==> src/rtl/oam_dma_if.sv <==
// CPU-side and system-bus-side signals of the OAM DMA arbiter.
// master is the arbiter's view; slave is the CPU/bus side.
interface oam_dma_if;
  logic [15:0] cpu_address;
  logic [7:0]  cpu_indata;
  logic        cpu_load;
  logic        cpu_store;
  logic [7:0]  cpu_outdata;
  logic [15:0] bus_address;
  logic [7:0]  bus_outdata;
  logic [7:0]  bus_indata;
  logic        bus_load;
  logic        bus_store;

  modport master (
    input  cpu_address, cpu_indata,
    input  cpu_load, cpu_store,
    input  bus_indata,
    output cpu_outdata,
    output bus_address, bus_outdata,
    output bus_load, bus_store
  );

  modport slave (
    output cpu_address, cpu_indata,
    output cpu_load, cpu_store,
    output bus_indata,
    input  cpu_outdata,
    input  bus_address, bus_outdata,
    input  bus_load, bus_store
  );
endinterface

==> src/rtl/oam_dma.sv <==
// OAM DMA controller and CPU/bus arbiter.
// Copies LENGTH bytes from {src_hi,idx} into OAM.
module oam_dma #(
  parameter logic [15:0] SRC_REG   = 16'hff46,
  parameter logic [15:0] DEST_BASE = 16'hfe00,
  parameter int          LENGTH    = 160,
  parameter logic [15:0] HRAM_LO   = 16'hff80,
  parameter logic [15:0] HRAM_HI   = 16'hfffe
) (
  input  logic       clockgb,
  input  logic       resetn,
  oam_dma_if.master  bus,
  output logic       active,
  output logic       done
);

  typedef enum logic [1:0] {
    IDLE, READ, LATCH, WRITE
  } state_t;

  localparam logic [7:0] LAST = 8'(LENGTH - 1);

  state_t     state_q, state_d;
  logic [7:0] idx_q, idx_d;
  logic [7:0] src_hi_q, src_hi_d;
  logic [7:0] byte_q, byte_d;
  logic       blocked_q, blocked_d;
  logic       reg_q, reg_d;
  logic       done_q, done_d;

  logic       reg_acc, reg_st;
  logic       cpu_req, cpu_hram;
  logic       cpu_gnt, stall;
  logic [7:0] src_eff;

  assign reg_acc  = bus.cpu_address == SRC_REG;
  assign reg_st   = reg_acc & bus.cpu_store;
  assign cpu_req  = (bus.cpu_load | bus.cpu_store)
                  & ~reg_acc;
  assign cpu_hram = (bus.cpu_address >= HRAM_LO)
                  & (bus.cpu_address <= HRAM_HI);
  assign cpu_gnt  = cpu_req
                  & ((state_q == IDLE) | cpu_hram);
  assign stall    = cpu_gnt
                  & ((state_q == READ)
                  |  (state_q == WRITE));

  // Echo RAM (0xE0xx..) aliases work RAM 0x20 pages down.
  assign src_eff = (src_hi_q >= 8'he0)
                 ? src_hi_q - 8'h20 : src_hi_q;

  assign active = state_q != IDLE;
  assign done   = done_q;

  // Bus mux: CPU pass-through unless the DMA owns the cycle.
  always_comb begin
    bus.bus_address = bus.cpu_address;
    bus.bus_outdata = bus.cpu_indata;
    bus.bus_load    = cpu_gnt & bus.cpu_load;
    bus.bus_store   = cpu_gnt & bus.cpu_store;
    if (!cpu_gnt) begin
      unique case (state_q)
        READ: begin
          bus.bus_address = {src_eff, idx_q};
          bus.bus_load    = 1'b1;
        end
        WRITE: begin
          bus.bus_address = DEST_BASE + {8'h00, idx_q};
          bus.bus_outdata = byte_q;
          bus.bus_store   = 1'b1;
        end
        default: ;
      endcase
    end
  end

  // CPU read data chosen by last cycle's access kind.
  always_comb begin
    unique case (1'b1)
      blocked_q: bus.cpu_outdata = 8'hff;
      reg_q:     bus.cpu_outdata = src_hi_q;
      default:   bus.cpu_outdata = bus.bus_indata;
    endcase
  end

  // Next-state: register write restarts, stalls hold.
  always_comb begin
    state_d   = state_q;
    idx_d     = idx_q;
    src_hi_d  = src_hi_q;
    byte_d    = byte_q;
    done_d    = 1'b0;
    blocked_d = cpu_req & bus.cpu_load & ~cpu_gnt;
    reg_d     = reg_acc & bus.cpu_load;
    if (reg_st) begin
      src_hi_d = bus.cpu_indata;
      idx_d    = 8'h00;
      state_d  = READ;
    end else begin
      unique case (state_q)
        IDLE: ;
        READ: begin
          if (!stall) state_d = LATCH;
        end
        LATCH: begin
          byte_d  = bus.bus_indata;
          state_d = WRITE;
        end
        WRITE: begin
          if (!stall) begin
            if (idx_q == LAST) begin
              state_d = IDLE;
              done_d  = 1'b1;
            end else begin
              idx_d   = idx_q + 8'h01;
              state_d = READ;
            end
          end
        end
        default: state_d = IDLE;
      endcase
    end
  end

  // State registers.
  always_ff @(posedge clockgb or negedge resetn) begin
    if (!resetn) begin
      state_q   <= IDLE;
      idx_q     <= 8'h00;
      src_hi_q  <= 8'h00;
      byte_q    <= 8'h00;
      blocked_q <= 1'b0;
      reg_q     <= 1'b0;
      done_q    <= 1'b0;
    end else begin
      state_q   <= state_d;
      idx_q     <= idx_d;
      src_hi_q  <= src_hi_d;
      byte_q    <= byte_d;
      blocked_q <= blocked_d;
      reg_q     <= reg_d;
      done_q    <= done_d;
    end
  end

endmodule

==> src/flat_wrapper.sv <==
// flat-port wrapper written by rule: the top's interface ports become plain ports
module oam_dma_flat 
#(
  parameter logic [15:0] SRC_REG   = 16'hff46,
  parameter logic [15:0] DEST_BASE = 16'hfe00,
  parameter int          LENGTH    = 160,
  parameter logic [15:0] HRAM_LO   = 16'hff80,
  parameter logic [15:0] HRAM_HI   = 16'hfffe
)
  (clockgb, resetn, active, done, bus_cpu_address, bus_cpu_indata, bus_cpu_load, bus_cpu_store, bus_bus_indata, bus_cpu_outdata, bus_bus_address, bus_bus_outdata, bus_bus_load, bus_bus_store);
  oam_dma_if bus_i ();
  input  logic clockgb;
  input  logic resetn;
  output logic active;
  output logic done;
  input wire logic [$bits(bus_i.cpu_address)-1:0] bus_cpu_address;
  input wire logic [$bits(bus_i.cpu_indata)-1:0] bus_cpu_indata;
  input wire logic [$bits(bus_i.cpu_load)-1:0] bus_cpu_load;
  input wire logic [$bits(bus_i.cpu_store)-1:0] bus_cpu_store;
  input wire logic [$bits(bus_i.bus_indata)-1:0] bus_bus_indata;
  output wire logic [$bits(bus_i.cpu_outdata)-1:0] bus_cpu_outdata;
  output wire logic [$bits(bus_i.bus_address)-1:0] bus_bus_address;
  output wire logic [$bits(bus_i.bus_outdata)-1:0] bus_bus_outdata;
  output wire logic [$bits(bus_i.bus_load)-1:0] bus_bus_load;
  output wire logic [$bits(bus_i.bus_store)-1:0] bus_bus_store;
  assign bus_i.cpu_address = bus_cpu_address;
  assign bus_i.cpu_indata = bus_cpu_indata;
  assign bus_i.cpu_load = bus_cpu_load;
  assign bus_i.cpu_store = bus_cpu_store;
  assign bus_i.bus_indata = bus_bus_indata;
  assign bus_cpu_outdata = bus_i.cpu_outdata;
  assign bus_bus_address = bus_i.bus_address;
  assign bus_bus_outdata = bus_i.bus_outdata;
  assign bus_bus_load = bus_i.bus_load;
  assign bus_bus_store = bus_i.bus_store;
  oam_dma #(.SRC_REG(SRC_REG), .DEST_BASE(DEST_BASE), .LENGTH(LENGTH), .HRAM_LO(HRAM_LO), .HRAM_HI(HRAM_HI)) u_core (.clockgb(clockgb), .resetn(resetn), .bus(bus_i), .active(active), .done(done));
endmodule
==> config.mk <==
export PLATFORM = ihp-sg13g2
export DESIGN_NAME = oam_dma_flat
export DESIGN_NICKNAME = d
export VERILOG_FILES = /design/src/rtl/oam_dma_if.sv /design/src/rtl/oam_dma.sv /design/src/flat_wrapper.sv
export SDC_FILE = /design/constraint.sdc
export NUM_CORES = 1
export LEC_CHECK = 0
export ABC_AREA = 1
export BUFFER_PORTS_ARGS = -buffer_cell sg13g2_buf_4
export CAP_MARGIN = 10
export CORE_UTILIZATION = 27
export DETAILED_ROUTE_END_ITERATION = 10
export SYNTH_ARGS = -nofsm -noshare
export SYNTH_HDL_FRONTEND = slang
export SYNTH_SLANG_ARGS = --single-unit
==> constraint.sdc <==
create_clock -name clockgb -period 2.3 [get_ports clockgb]
set_input_delay 0.23 -clock clockgb [delete_from_list [all_inputs] [get_ports clockgb]]
set_output_delay 0.23 -clock clockgb [all_outputs]
set_load 0.1 [all_outputs]
==> ihp-sg13g2_excerpts/config.mk <==
# From ihp-sg13g2/config.mk (excerpt)
# A value set with ?= is a default, which the design's own settings replace.
export DONT_USE_CELLS += \
sg13g2_lgcp_1 \
sg13g2_sighold \
sg13g2_slgcp_1 \
sg13g2_dfrbp_2
export IO_PLACER_V ?= Metal2
export IO_PLACER_H ?= Metal3
export MIN_ROUTING_LAYER    ?= Metal2
export MAX_ROUTING_LAYER    ?= Metal5
==> ihp-sg13g2_excerpts/tech.lef <==
# From ihp-sg13g2/lef/sg13g2_tech.lef (excerpt)
LAYER Metal1
  TYPE ROUTING ;
  DIRECTION HORIZONTAL ;
  PITCH 0.42 ;
  WIDTH 0.16 ;
END Metal1
LAYER Metal2
  TYPE ROUTING ;
  DIRECTION VERTICAL ;
  PITCH 0.48 ;
  WIDTH 0.20 ;
END Metal2
LAYER Metal3
  TYPE ROUTING ;
  DIRECTION HORIZONTAL ;
  PITCH 0.42 ;
  WIDTH 0.20 ;
END Metal3
LAYER Metal4
  TYPE ROUTING ;
  DIRECTION VERTICAL ;
  PITCH 0.48 ;
  WIDTH 0.20 ;
END Metal4
LAYER Metal5
  TYPE ROUTING ;
  DIRECTION HORIZONTAL ;
  PITCH 0.42 ;
  WIDTH 0.20 ;
END Metal5
# From ihp-sg13g2/lef/sg13g2_stdcell.lef (excerpt)
SITE CoreSite
  CLASS CORE ;
  SIZE 0.48 BY 3.78 ;
END CoreSite
==> ihp-sg13g2_excerpts/setRC.tcl <==
# From ihp-sg13g2/setRC.tcl (excerpt)
# kohm/um and pF/um, for estimates until the routed wires are extracted.
set_layer_rc -layer Metal2 -resistance 2.53519E-03 -capacitance 1.69121E-04
set_layer_rc -layer Metal3 -resistance 1.54329E-03 -capacitance 1.82832E-04
set_layer_rc -layer Metal4 -resistance 6.31424E-04 -capacitance 1.66454E-04
set_layer_rc -layer Metal5 -resistance 6.84051E-04 -capacitance 8.57431E-05
set_wire_rc -signal -resistance 2.07259E-03 -capacitance 1.73072E-04
set_wire_rc -clock -resistance 2.48603E-03 -capacitance 1.44812E-04
==> ihp-sg13g2_excerpts/cells.lib <==
/* Parts of the Liberty data used for synthesis and timing (excerpt, values as in the source).
   Cells: for some kinds of gate, the type with the most total area after synthesis (run 1). It also
   covers part of the worst setup path after layout (run 1). Delay tables are given for some arcs of
   that path, cut to the rows and columns near its slews and loads. Where several tables fit an
   arc's edges, the slowest sets its delay; tables that set no delay on this path are left out.
   Further tables are examples, with their first few index points only. Everything else is left out.
   */
/* ihp-sg13g2/lib/sg13g2_stdcell_typ_1p20V_25C.lib */
library (sg13g2_stdcell_typ_1p20V_25C) {
  delay_model : table_lookup;
  capacitive_load_unit (1,pf);
  leakage_power_unit : "1pW";
  time_unit : "1ns";
  voltage_unit : "1V";
  nom_temperature : 25;
  nom_voltage : 1.2;
  operating_conditions (sg13g2_stdcell_typ_1p20V_25C) {
    process : 1;
    temperature : 25;
    voltage : 1.2;
  }
  power_lut_template (POWER_7x7ds1) {
    variable_1 : input_transition_time;
    variable_2 : total_output_net_capacitance;
  }
  lu_table_template (TIMING_DELAY_7x7ds1) {
    variable_1 : input_net_transition;
    variable_2 : total_output_net_capacitance;
  }
  power_lut_template (passive_POWER_7x1ds1) {
    variable_1 : input_transition_time;
  }
  cell (sg13g2_a21oi_1) {
    area : 9.072;
    cell_leakage_power : 114.477;
    pin (Y) {
      direction : "output";
      function : "!((A1*A2)+B1)";
      max_capacitance : 0.3;
      timing () {
        related_pin : "B1";
        timing_sense : negative_unate;
        timing_type : combinational;
        when : "(A1 * !A2)";
        cell_rise (TIMING_DELAY_7x7ds1) {
          index_1 ("0.0186, 0.0966, 0.174");
          index_2 ("0.001, 0.0234");
          values ( \
            "0.0442518, 0.177882", \
            "0.0714742, 0.213119", \
            "0.0880628, 0.246723" \
          );
        }
      }
    }
    pin (A1) {
      direction : "input";
      capacitance : 0.00301392;
    }
    pin (A2) {
      direction : "input";
      capacitance : 0.00304949;
    }
    pin (B1) {
      direction : "input";
      capacitance : 0.00287829;
    }
  }
  cell (sg13g2_dfrbpq_1) {
    area : 48.9888;
    cell_leakage_power : 510.516;
    pin (Q) {
      direction : "output";
      function : "IQ";
      max_capacitance : 0.3;
      timing () {
        related_pin : "CLK";
        timing_sense : non_unate;
        timing_type : rising_edge;
        cell_fall (TIMING_DELAY_7x7ds1) {
          index_1 ("0.0186, 0.0966");
          index_2 ("0.0234, 0.039, 0.0648");
          values ( \
            "0.209118, 0.243731, 0.300859", \
            "0.246853, 0.281603, 0.338701" \
          );
        }
      }
    }
    pin (CLK) {
      direction : "input";
      capacitance : 0.00276968;
      internal_power () {
        rise_power (passive_POWER_7x1ds1) {
          index_1 ("0.0186, 0.0966, 0.174");
          values ( \
            "0.0110468, 0.0106605, 0.0106869" \
          );
        }
      }
    }
    pin (D) {
      direction : "input";
      capacitance : 0.00141962;
    }
    pin (RESET_B) {
      direction : "input";
      capacitance : 0.00508666;
    }
    ff (IQ,IQN) {
      clear : "RESET_B'";
      clocked_on : "CLK";
      next_state : "D";
    }
  }
  cell (sg13g2_nand2_1) {
    area : 7.2576;
    cell_leakage_power : 81.2456;
    pin (Y) {
      direction : "output";
      function : "!(A*B)";
      max_capacitance : 0.3;
      internal_power () {
        related_pin : "B";
        rise_power (POWER_7x7ds1) {
          index_1 ("0.0186, 0.0966");
          index_2 ("0.001, 0.0234");
          values ( \
            "0.00191815, 0.00206323", \
            "0.00176814, 0.00192937" \
          );
        }
      }
    }
    pin (A) {
      direction : "input";
      capacitance : 0.00288593;
    }
    pin (B) {
      direction : "input";
      capacitance : 0.00297812;
    }
  }
  cell (sg13g2_nand2_2) {
    area : 10.8864;
    pin (Y) {
      direction : "output";
      function : "!(A*B)";
      max_capacitance : 0.6;
      timing () {
        related_pin : "A";
        timing_sense : negative_unate;
        timing_type : combinational;
        cell_fall (TIMING_DELAY_7x7ds1) {
          index_1 ("0.0186, 0.0966, 0.174");
          index_2 ("0.001, 0.0468, 0.078");
          values ( \
            "0.027759, 0.128487, 0.194985", \
            "0.0486642, 0.169885, 0.237191", \
            "0.0604594, 0.205843, 0.277278" \
          );
        }
      }
    }
    pin (A) {
      direction : "input";
      capacitance : 0.00559162;
    }
    pin (B) {
      direction : "input";
      capacitance : 0.00571313;
    }
  }
  cell (sg13g2_nor2_1) {
    area : 7.2576;
    pin (Y) {
      direction : "output";
      function : "!(A+B)";
      max_capacitance : 0.3;
      timing () {
        related_pin : "B";
        timing_sense : negative_unate;
        timing_type : combinational;
        cell_fall (TIMING_DELAY_7x7ds1) {
          index_1 ("0.0966, 0.174, 0.3294");
          index_2 ("0.001, 0.0234");
          values ( \
            "0.0431965, 0.119781", \
            "0.0545436, 0.154157", \
            "0.0688692, 0.205559" \
          );
        }
      }
    }
    pin (A) {
      direction : "input";
      capacitance : 0.00304068;
    }
    pin (B) {
      direction : "input";
      capacitance : 0.00291906;
    }
  }
  cell (sg13g2_o21ai_1) {
    area : 9.072;
    cell_leakage_power : 126.64;
    pin (Y) {
      direction : "output";
      function : "!((A1+A2)*B1)";
      max_capacitance : 0.3;
    }
    pin (A1) {
      direction : "input";
      capacitance : 0.00337155;
    }
    pin (A2) {
      direction : "input";
      capacitance : 0.0033406;
    }
    pin (B1) {
      direction : "input";
      capacitance : 0.00320963;
    }
  }
}
# --- Word level (Yosys, flattened, before mapping) ---
# Cells that the tools add are included.
totals:
  input_bits: 36
  register_bits: 29
classes:
  bitwise: 16
  mux: 23
  eq_ne: 9
  order_cmp: 3
  n_reduce_logical: 7
  add_sub_neg: 3
op_table:
  columns: ["op", "n"]
  rows:
  - ["two-way mux 8 bit", 7]
  - ["case mux 16 bit (2 select lines)", 1]
  - ["== test 16 bit (second input constant)", 1]
  - [">= comparator 16 bit (second input constant)", 1]
  - ["<= comparator 16 bit (second input constant)", 1]
  - ["two-way mux 16 bit", 1]
  - ["case mux 8 bit (2 select lines)", 1]
  - ["adder 10 x 9 -> 11 bit (first input constant)", 1]
  - ["bitwise AND 1 bit", 10]
  - ["two-way mux 1 bit", 9]
  - ["adder 8 x 1 -> 8 bit (second input constant)", 1]
  - ["== test 8 bit (second input constant)", 1]
  - [">= comparator 8 bit (second input constant)", 1]
  - ["subtractor 8 x 6 -> 8 bit (second input constant)", 1]
  - ["two-way mux 2 bit", 3]
  - ["!= test 3 x 2 -> 1 bit (second input constant)", 2]
  - ["case mux 2 bit (3 select lines)", 1]
  - ["AND reduction 3 bit", 2]
  - ["== test 2 bit (second input constant)", 2]
  - ["!= test 2 x 1 -> 1 bit (second input constant)", 2]
  - ["nonzero test 2 bit", 2]
  - ["nonzero test 4 bit", 1]
  - ["inverter 1 bit", 3]
  - ["OR 1 bit", 3]
  - ["3 further kinds", 3]

# --- Logic depth before layout (Yosys ltp) ---
# Gate-level depths: netlist (run 1).
logic_depth:
  word_depth: 8
  ltp_mapped: 12
  depth_no_buf: 11

# --- Worst setup path before layout (run 1) ---
# Ideal clock, no wire load.
synth_path:
  path_type: "register -> output"
  startpoint: "register u_core.state_q[1]"
  endpoint: "output bus_bus_store"
  stages_incl_launch_ff: 7
  slack_ns: 0.264
  arrival_time_ns: 1.806
  t_required_ns: 2.070
  cell_sequence: "dfrbpq_1 > inv_1 > nand2_1 > nand2_2 > nand2_2 > buf_8 > o21ai_1"
synth_between:
  elab_chain_cells: 6
  word_cells_on_any_way: 7
  cone_classes: "1 x eq/ne; 2 x mux; 3 x bitwise; 1 x reduce/logical"
synth_lines:
  columns: ["item", "line", "source"]
  rows:
  - ["start, declared", "oam_dma.sv:23", "state_t state_q, state_d;"]
  - ["start signal, assigned", "oam_dma.sv:136", "state_q <= state_d;"]
  - ["zero test 2 bit", "oam_dma.sv:43", "& ((state_q == IDLE) | cpu_hram);"]
  - ["OR 1 bit", "oam_dma.sv:43", null]
  - ["bitwise AND 1 bit", "oam_dma.sv:43", null]
  - ["bitwise AND 1 bit", "oam_dma.sv:60", "bus.bus_store = cpu_gnt & bus.cpu_store;"]
  - ["two-way mux 1 bit", "oam_dma.sv:62", "unique case (state_q)"]
  - ["two-way mux 1 bit (*)", "oam_dma.sv:61", "if (!cpu_gnt) begin"]
  - ["end, declared", "flat_wrapper.sv:25", "output wire logic [$bits(bus_i.bus_store)-1:0] bus_bus_store;"]
# Every way passes the cells marked *; elsewhere a longest branch is shown, timed or not.

# --- Final worst setup path (run 1) ---
layout_path:
  startpoint: "register u_core.state_q[0]"
  endpoint: "output bus_bus_outdata[3]"
layout_between:
  elab_chain_cells: 4
  word_cells_on_any_way: 6
  cone_classes: "1 x eq/ne; 2 x mux; 2 x bitwise; 1 x reduce/logical"
layout_lines:
  columns: ["item", "line", "source"]
  rows:
  - ["zero test 2 bit", "oam_dma.sv:43", null]
  - ["OR 1 bit", "oam_dma.sv:43", null]
  - ["bitwise AND 1 bit", "oam_dma.sv:43", null]
  - ["two-way mux 8 bit (*)", "oam_dma.sv:61", null]
  - ["end, declared", "flat_wrapper.sv:23", "output wire logic [$bits(bus_i.bus_outdata)-1:0] bus_bus_outdata;"]
# Marked as above.

# --- The excerpt's cells in the synthesized netlist (run 1) ---
synth_cell_usage:
  columns: ["cell_type", "n", "area_um2"]
  rows:
  - ["dfrbpq_1", 29, 1420.7]
  - ["nand2_1", 65, 471.7]
  - ["o21ai_1", 35, 317.5]
  - ["a21oi_1", 25, 226.8]
  - ["nor2_1", 24, 174.2]
  - ["nand2_2", 10, 108.9]
  - ["types not in the excerpt (17)", 98, 889.0]
  - ["all cells", 286, 3608.8]

# --- Cell delays on the worst setup path of the routed design (run 1) ---
# Loads are pin plus wire capacitance. Wire resistance can move a delay away from a plain table lookup.
layout_launch:
  path_type: "register -> output"
  launch_clock_arrival_ns: 0.2156
layout_path_arcs:
  columns: ["cell_type", "arc", "edges", "wire_delay_in_ns", "in_slew_ns", "fanout", "load_pF", "arc_delay_ns"]
  rows:
  - ["dfrbpq_1", "CLK->Q", "rise->fall", 0.0000, 0.0357, 7, 0.0305, 0.2330]
  - ["inv_1", "A->Y", "fall->rise", 0.0003, 0.0989, 2, 0.0073, 0.0650]
  - ["nand2_1", "A->Y", "rise->fall", 0.0000, 0.0508, 3, 0.0156, 0.1057]
  - ["nand2_2", "B->Y", "fall->rise", 0.0001, 0.1037, 3, 0.0146, 0.0757]
  - ["nand2_2", "A->Y", "rise->fall", 0.0001, 0.0557, 6, 0.0248, 0.0950]
  - ["nand2b_1", "B->Y", "fall->rise", 0.0003, 0.0904, 4, 0.0235, 0.1306]
  - ["buf_2", "A->X", "rise->rise", 0.0003, 0.1124, 8, 0.0315, 0.1458]
  - ["buf_1", "A->X", "rise->rise", 0.0006, 0.0751, 8, 0.0301, 0.1585]
  - ["nor2_1", "B->Y", "rise->fall", 0.0002, 0.1285, 1, 0.0036, 0.0577]
  - ["a21oi_1", "B1->Y", "fall->rise", 0.0000, 0.0381, 1, 0.0061, 0.0816]
  - ["buf_4", "A->X", "rise->rise", 0.0001, 0.0797, 1, 0.1034, 0.1858]
layout_capture:
  arrival_time_ns: 1.5538
  t_required_ns: 2.0700
  slack_ns: 0.5162

==> results.cfg, run 1 <==
[status]
status = finished, final reports clean

[floorplan]
start_util = 0.276
num_tap_cells = 0
core_sq_um = 13100
io_pins = 72
die_w_microns = 151
die_h_microns = 151
std_cell_rows = 30
die_area_sq_um = 22700

[clocking]
clk_pin_slew_ps = 40
cts_hold_buf = 0
insertion_delay_ps = 220
post_cts.repair.setup_buffers = 0
clock_sinks = 29
cts_buffers = 9
post_cts_resized = 0
htreeDepth = 3
cts_tree = done
root_buffer = buf_4
cts_buffer_depth = 2

[sta]
worstMarginPinSlew_ps = 435
max_slew_margin = 0.827
drv_slew = 0
finClkSkew_ps = 6.28
drv_fanout = 0
hold_slack_ps = 194
rsz0062_at_grt = no
finalHoldViolCount = 0
fin_crit_ps = 1780
fin_ws_ps = 516
post-route-period-util = 0.776
setup_violations = 0
fin_setup_tns_ps = 0
max_clock_freq_mhz = 561

[grt]
globalRouteTotalUtil = 0.0510
grt_antenna_before_repair = 0
grt_start_max_net_pins = 9
grt_pass1_vias = 2107
gr-total-overflow = 0
grt_first_pass_wirelength_mm = 12.9

[cells_and_area]
final_common_cell = buf_4
drive_above_1_share = 0.315
final_cells = 375
multi_input_area_sq_um = 1830
design_area_sq_um = 4760
register_area_sq_um = 1420
final_cell_mix = buf_4, nand2_1, inv_1, o21ai_1, dfrbpq_1
final_nets = 410
areaGrowthSynthToFinish_pct = 31.9
antenna_cells = 0
n_fill_cell = 856

[synth]
synth_seq_cells = 29
postSynthCellCount = 286
synth_flop_cell = dfrbpq_1
ys_seq_area_frac = 0.394
synth_top_cell_area_share = 0.394
synth.avg_cell_area_sq_um = 12.6
yosys-top-cells-area = dfrbpq_1, nand2_1, o21ai_1
syn_area_sq_um = 3610
netlist-cell-type-count = 23
synth_warnings = 1
synth_nets = 322
synth_top_area_cell = dfrbpq_1

[pwr]
leakagePower_nw = 547
power_density_nw_per_um2 = 692
ir_drop_uv = 4540

[detailed_routing]
viasPerCell = 5.32
drc = 0
wl_metal3_mm = 3.52
routedWlPerCell_microns = 22.5
metal2_length_mm = 4.82
dr_wl_metal4_microns = 92
via_count = 1994
firstDrtPassIters = 4
ant_nets = 0
wirelength_mm = 8.43
drt_iter0_markers = 81

[critical_path]
path_cells = inv_1, nand2_1, nand2_2, nand2_2, nand2b_1, buf_2, buf_1, nor2_1, a21oi_1, buf_4
rr_worst_depth = 9
r2r-start = u_core.idx_q[0]
endpoint_kind = output pin
worst-path-max-fanout = 8
arrival_ps = 1550
slowest_delay_ps = 230
path_class = register to output pin
cp-start-kind = register
cp_common_cell = nand2_2
required_ps = 2070
cp_slowest_cell = dfrbpq_1
r2r-end = u_core.idx_q[6]
regToRegSetupSlack_ps = 980

[placed_design]
port_buffers = 71
place_ws_ps = 547
gp_congestion = 0.537
hpwl_mm = 7.04
dp_cells = 363
placed_cell_area_sq_um = 4610

[min_path]
holdCritStartpoint = bus_cpu_load
hold_path_depth = 2
holdPathEnd = u_core.reg_q
hold_class = input port to register

[job]
cap_violations = 0
-- cell families after synthesis --
group / Yosys count / synth area share
AND/OR/NAND/NOR: 147 / 0.346
AO/OA/AOI/OAI: 61 / 0.154
buffers and inverters: 47 / 0.0980
flip-flops: 29 / 0.394
XOR/XNOR: 2 / 0.00804
-- metal layers --
metal   part of all wire  GRT usage
Metal2              0.57      0.131
Metal3              0.42     0.0784
Metal4             0.011          0
Metal5                 0          0
-- worst max path at each step --
stage,startpoint,to,cells past startpoint
2_1_floorplan,u_core.state_q[1],bus_bus_store,6
3_3_place_gp,bus_cpu_address[12],bus_bus_outdata[4],14
3_5_place_dp,bus_cpu_address[12],bus_bus_outdata[3],14
4_1_cts,u_core.state_q[0],bus_bus_outdata[3],10
5_1_grt,u_core.state_q[0],bus_bus_outdata[3],10
6_report,u_core.state_q[0],bus_bus_outdata[3],10
-- flip-flops by register name, summed over array words and instances, names as in the netlist --
| name | flops |
|---|---|
| u_core.idx_q | 8 |
| u_core.byte_q | 8 |
| u_core.src_hi_q | 8 |
| u_core.blocked_q | 1 |
| u_core.state_q | 2 |
| u_core.done | 1 |
| u_core.reg_q | 1 |
-- metrics by stage --
| step | power, W | util |
|---|---|---|
| floorplan | 0.00252 | - |
| global placement | 0.00302 | 0.353 |
| detailed placement | 0.00303 | 0.353 |
| CTS | 0.00331 | 0.364 |
| global route | 0.00345 | 0.364 |
| finish | 0.00329 | 0.364 |
-- final cells by class --
class / count / area share
clock buffer: 9 / 0.0274
clock inverter: 3 / 0.00343
inverter: 35 / 0.0412
multi-input combinational: 210 / 0.385
sequential: 29 / 0.298
timing repair buffer: 89 / 0.244
-- synthesized netlist by cell type (4+ instances only) --
cell type	count
nand2_1	65
o21ai_1	35
inv_1	32
dfrbpq_1	29
a21oi_1	25
nor2_1	24
nor2_2	20
nand2_2	10
nand3_1	10
nor3_1	6
buf_2	5
buf_4	4
nor2b_1	4
-- worst max-delay path, delay by kind of cell (launching register included) --
| family | cells | cell delay (ps) |
|---|---|---|
| buffers and inverters | 4 | 560 |
| AND/OR/NAND/NOR | 5 | 480 |
| flip-flops | 1 | 230 |
| AO/OA/AOI/OAI | 1 | 80 |
-- where the power goes --
part | internal, W | total [W] | switching, W
sequential | 0.000887 | 0.000958 | 0.0000715
combinational | 0.000542 | 0.00206 | 0.00152
clock | 0.000147 | 0.000274 | 0.000127
total | 0.00158 | 0.00329 | 0.00172
No activity file was read; power rests on OpenSTA's default activity.
==> run 2: changes to the inputs <==
clock period = 1.7 ns   (was 2.3 ns; I/O delays follow)
==> run 2 against run 1 <==
  * Clock skew down 2.3 ps
  * Critical path depth up 3
  * Clock power up 35%
  * Routed wire length up 2.2%
  * Flip-flop and latch count unchanged
  * Die area unchanged
  * Final area up 0.50%
  * First-iteration DRC count up 7.4%
  * Non-clock buffer count up 2
  * Sequential share of layout area down 0.11 points
  * Sequential power up 36%
  * Largest cell class unchanged
  * Largest power group unchanged
==> results.cfg, run 2 (same netlist as run 1, synthesis figures left out) <==
[pwr]
finalPower_w = 0.00447
leakagePower_nw = 540
ir_drop_uv = 12900
power_density_nw_per_um2 = 935

[critical_path]
critical_path_buf_inv_count = 4
crit_family = simple AND/OR/NAND/NOR gates
cp-start-kind = input port
arrival_ps = 1360
cp_common_cell = nand2_2
path_cells = buf_4, nand2_1, nor2_2, nand2_2, inv_2, nand2_2, nand2_2, nand2_2, nand2b_1, buf_1, nor2_1, a21oi_1, buf_4
cp_slowest_cell = buf_4
path_class = input port to output pin
rr_worst_depth = 8
endpoint_kind = output pin
required_ps = 1530
slowest_delay_ps = 190
worst-path-max-fanout = 8
cp.depth = 13

[sta]
setup_violations = 0
fin_setup_tns_ps = 0
worstMarginPinSlew_ps = 234
fin_crit_ps = 1530
drv_slew = 0
max_slew_margin = 0.907
max_clock_freq_mhz = 654
finClkSkew_ps = 3.96
drv_fanout = 0
fin_ws_ps = 172
post-route-period-util = 0.899
rsz0062_at_grt = no
finalHoldViolCount = 0

[detailed_routing]
viasPerCell = 5.39
ant_nets = 0
firstDrtPassIters = 4
dr_wl_metal4_microns = 188
wirelength_mm = 8.61
routedWlPerCell_microns = 22.8
wl_metal3_mm = 3.56
drc = 0
via_count = 2031
drt_iter0_markers = 87
metal2_length_mm = 4.86

[clocking]
post_cts_resized = 0
clock_sinks = 29
cts_buffer_depth = 2
clk_pin_slew_ps = 30
cts_hold_buf = 0
root_buffer = buf_4
cts_tree = done
htreeDepth = 3
cts_buffers = 9
post_cts.repair.setup_buffers = 0
insertion_delay_ps = 220

[cells_and_area]
n_fill_cell = 885
drive_above_1_share = 0.324
final_cell_mix = buf_4, nand2_1, o21ai_1
final_nets = 412
antenna_cells = 0
areaGrowthSynthToFinish_pct = 32.6
reg.largest.list = u_core.byte_q x8, u_core.idx_q x8, u_core.src_hi_q x8
final_common_cell = buf_4

[job]
cap_violations = 0

[floorplan]
die_h_microns = 151
core_sq_um = 13100
die_area_sq_um = 22700
io_pins = 72
num_tap_cells = 0
die_w_microns = 151
std_cell_rows = 30
start_util = 0.276

[grt]
grt_antenna_before_repair = 0
grt_first_pass_wirelength_mm = 13.1
globalRouteTotalUtil = 0.0521
grt_start_max_net_pins = 9
gr-total-overflow = 0
grt_pass1_vias = 2114

[min_path]
hold_class = input port to register
hold_path_depth = 2

[status]
status = finished, final reports clean

[placed_design]
place_ws_ps = 165
hpwl_mm = 7.32
gp_congestion = 0.538
port_buffers = 71
==> run 2: cell types whose count changed in the layout (fill, tap and decap cells not counted) <==
| cell | change |
|---|---|
| buf_1 | +2 |
| inv_1 | -2 |
| dfrbpq_1 | -1 |
| nand2_2 | +1 |
| dfrbpq_2 | +1 |
| inv_2 | +2 |
| nand2_1 | -1 |
==> run 2: worst paths after layout <==
path	end	slack, ps	start
min	u_core.reg_q	130	bus_cpu_load
min in group asynchronous	u_core.idx_q[1]	160	resetn
min reg2reg	u_core.idx_q[6]	300	u_core.idx_q[6]
max reg2reg	u_core.idx_q[3]	510	u_core.idx_q[0]
max in group asynchronous	u_core.state_q[0]	1240	resetn
max	bus_bus_outdata[4]	170	bus_cpu_address[12]
==> run 2: final cells by class <==
| cell class | instances | area, sq um | area share |
|---|---|---|---|
| clock buffer | 9 | 131 | 0.0273 |
| inverter | 35 | 200 | 0.0417 |
| sequential | 29 | 1420 | 0.297 |
| clock inverter | 3 | 16.3 | 0.00341 |
| timing repair buffer | 91 | 1180 | 0.246 |
| multi-input combinational | 210 | 1840 | 0.384 |
==> run 2: worst register-to-register path: cells and delay by family (launching register included) <==
family                 cells  stage delay (ps)
and+or+nand+nor            6              560
buffers and inverters      1              170
AOI/OAI and AO/OA          1              120
DFF                        1              240
==> run 2: layer usage <==
| layer | part of all wire | track usage |
|---|---|---|
| Metal3 | 0.41 | 0.0778 |
| Metal2 | 0.56 | 0.135 |
| Metal4 | 0.022 | 0.00204 |
| Metal5 | 0 | 0 |
==> run 2: metrics by stage <==
step                      hold WS, ps  cell area (sq um)  cells   util
after global routing              119               4780    377  0.366
final                             132               4780    377  0.366
after CTS                         130               4780    377  0.366
after floorplan                   260               3630    286      -
after detailed placement          290               4640    365  0.355
after global placement            280               4640    365  0.355
==> run 2: power by group <==
group	total (W)	switching (W)	internal, W
clock network	0.000369	0.000170	0.000198
logic	0.00280	0.00206	0.000739
registers	0.00130	0.0000984	0.00120
==> run 3: changes to the inputs <==
CORE_UTILIZATION = 53   (was 27)
GPL_ROUTABILITY_DRIVEN = 1   (was default)
PLACE_DENSITY = 0.82   (was default)
==> run 3 against run 2 <==
  * Routed wire length fell by 11%
  * Register-to-register slack got worse by 20 ps
  * Utilization is 37 points higher
  * Critical endpoint is now bus_bus_outdata[6]
  * Largest power group unchanged
==> results.cfg, run 3 (same netlist as run 1, synthesis figures left out) <==
[status]
status = finished, final reports clean

[clocking]
htreeDepth = 3
cts_buffers = 9
post_cts_resized = 0
root_buffer = buf_4
cts_buffer_depth = 2
post_cts.repair.setup_buffers = 0
clk_pin_slew_ps = 30
clock_sinks = 29
cts_tree = done
cts_hold_buf = 0
insertion_delay_ps = 220

[grt]
grt_start_max_net_pins = 9
grt_first_pass_wirelength_mm = 12.2
gr-total-overflow = 0
grt_antenna_before_repair = 0
grt_pass1_vias = 1997
globalRouteTotalUtil = 0.0793

[cells_and_area]
reg.largest.list = u_core.byte_q x8, u_core.idx_q x8, u_core.src_hi_q x8
fin_util = 0.735
drive_above_1_share = 0.323
areaGrowthSynthToFinish_pct = 32.8
final_nets = 413
final_cells = 378
final_cell_mix = buf_4, nand2_1, o21ai_1
antenna_cells = 0
final_common_cell = buf_4

[sta]
rsz0062_at_grt = no
drv_slew = 0
worstMarginPinSlew_ps = 298
drv_fanout = 0
max_slew_margin = 0.881
hold_slack_ps = 134
fin_ws_ps = 183
finClkSkew_ps = 2.32
max_clock_freq_mhz = 659
fin_crit_ps = 1520
post-route-period-util = 0.892
finalHoldViolCount = 0
setup_violations = 0

[pwr]
ir_drop_uv = 6080
power_density_nw_per_um2 = 925
leakagePower_nw = 138

[floorplan]
die_w_microns = 118
start_util = 0.554
die_area_sq_um = 13800
std_cell_rows = 21
die_h_microns = 118
num_tap_cells = 0
core_sq_um = 6520
io_pins = 72

[placed_design]
gp_congestion = 0.522
place_ws_ps = 191
port_buffers = 71
dp_cells = 366
hpwl_mm = 6.56

[critical_path]
endpoint_kind = output pin
required_ps = 1530
worst-path-max-fanout = 8
crit_family = simple AND/OR/NAND/NOR gates
path_cells = inv_2, nand2_2, nand2_2, nand2_2, nand2b_1, buf_1, nor2_1, a21oi_1, buf_4
cp-start-kind = register
critical_path_buf_inv_count = 3
cp_common_cell = nand2_2
slowest_delay_ps = 220
path_class = register to output pin
arrival_ps = 1350
cp_slowest_cell = dfrbpq_2

[detailed_routing]
viasPerCell = 5.24
metal2_length_mm = 4.04
top_layer = Metal4
ant_nets = 0
wl_metal3_mm = 3.56
firstDrtPassIters = 4
drc = 0
via_count = 1981
dr_wl_metal4_microns = 60
drt_iter0_markers = 103
wirelength_mm = 7.66
routedWlPerCell_microns = 20.3

[job]
cap_violations = 0

[min_path]
hold_class = input port to register
==> run 3: cell count changes in the layout (fill, tap and decap cells not counted), sizes merged <==
cell | before | now
buf | 100 | 101
==> run 3: path summary, 6_finish.rpt <==
kind                                   start                  to  slack, ps  depth (start not counted)
setup / recovery           u_core.state_q[0]  bus_bus_outdata[6]        180                          9
hold / removal                  bus_cpu_load        u_core.reg_q        130                          2
setup reg to reg             u_core.idx_q[0]     u_core.idx_q[5]        490                          8
hold reg to reg             u_core.byte_q[0]    u_core.byte_q[0]        300                          2
max in group asynchronous             resetn   u_core.state_q[0]       1120                          3
min in group asynchronous             resetn    u_core.byte_q[7]        150                          1
==> run 3: per-layer routing <==
| layer | up-vias | GRT usage |
|---|---|---|
| Metal1 | 1113 | - |
| Metal2 | 848 | 0.194 |
| Metal3 | 20 | 0.131 |
| Metal4 | 0 | 0 |
| Metal5 | - | 0 |
==> run 3: cell type report <==
| class | instances | area (sq um) |
|---|---|---|
| Multi-Input combinational cell | 210 | 1840 |
| Fill cell | 338 | 1720 |
| Sequential cell | 29 | 1420 |
| Timing Repair Buffer | 92 | 1180 |
| Inverter | 35 | 200 |
| Clock buffer | 9 | 131 |
| Clock inverter | 3 | 16.3 |
==> run 3: where the power goes <==
group	total, W	internal, W	switching, W
sequential	0.00130	0.00120	0.0000987
clock	0.000359	0.000198	0.000161
combinational	0.00277	0.000737	0.00204
==> run 3: metrics by stage <==
| step | area (sq um) | total power, W | setup TNS, ps |
|---|---|---|---|
| 2_1_floorplan | 3630 | 0.00344 | -68.5 |
| 3_3_place_gp | 4640 | 0.00407 | 0 |
| 3_5_place_dp | 4640 | 0.00409 | 0 |
| 4_1_cts | 4790 | 0.00446 | 0 |
| 5_1_grt | 4790 | 0.00464 | 0 |
| 6_report | 4790 | 0.00443 | 0 |
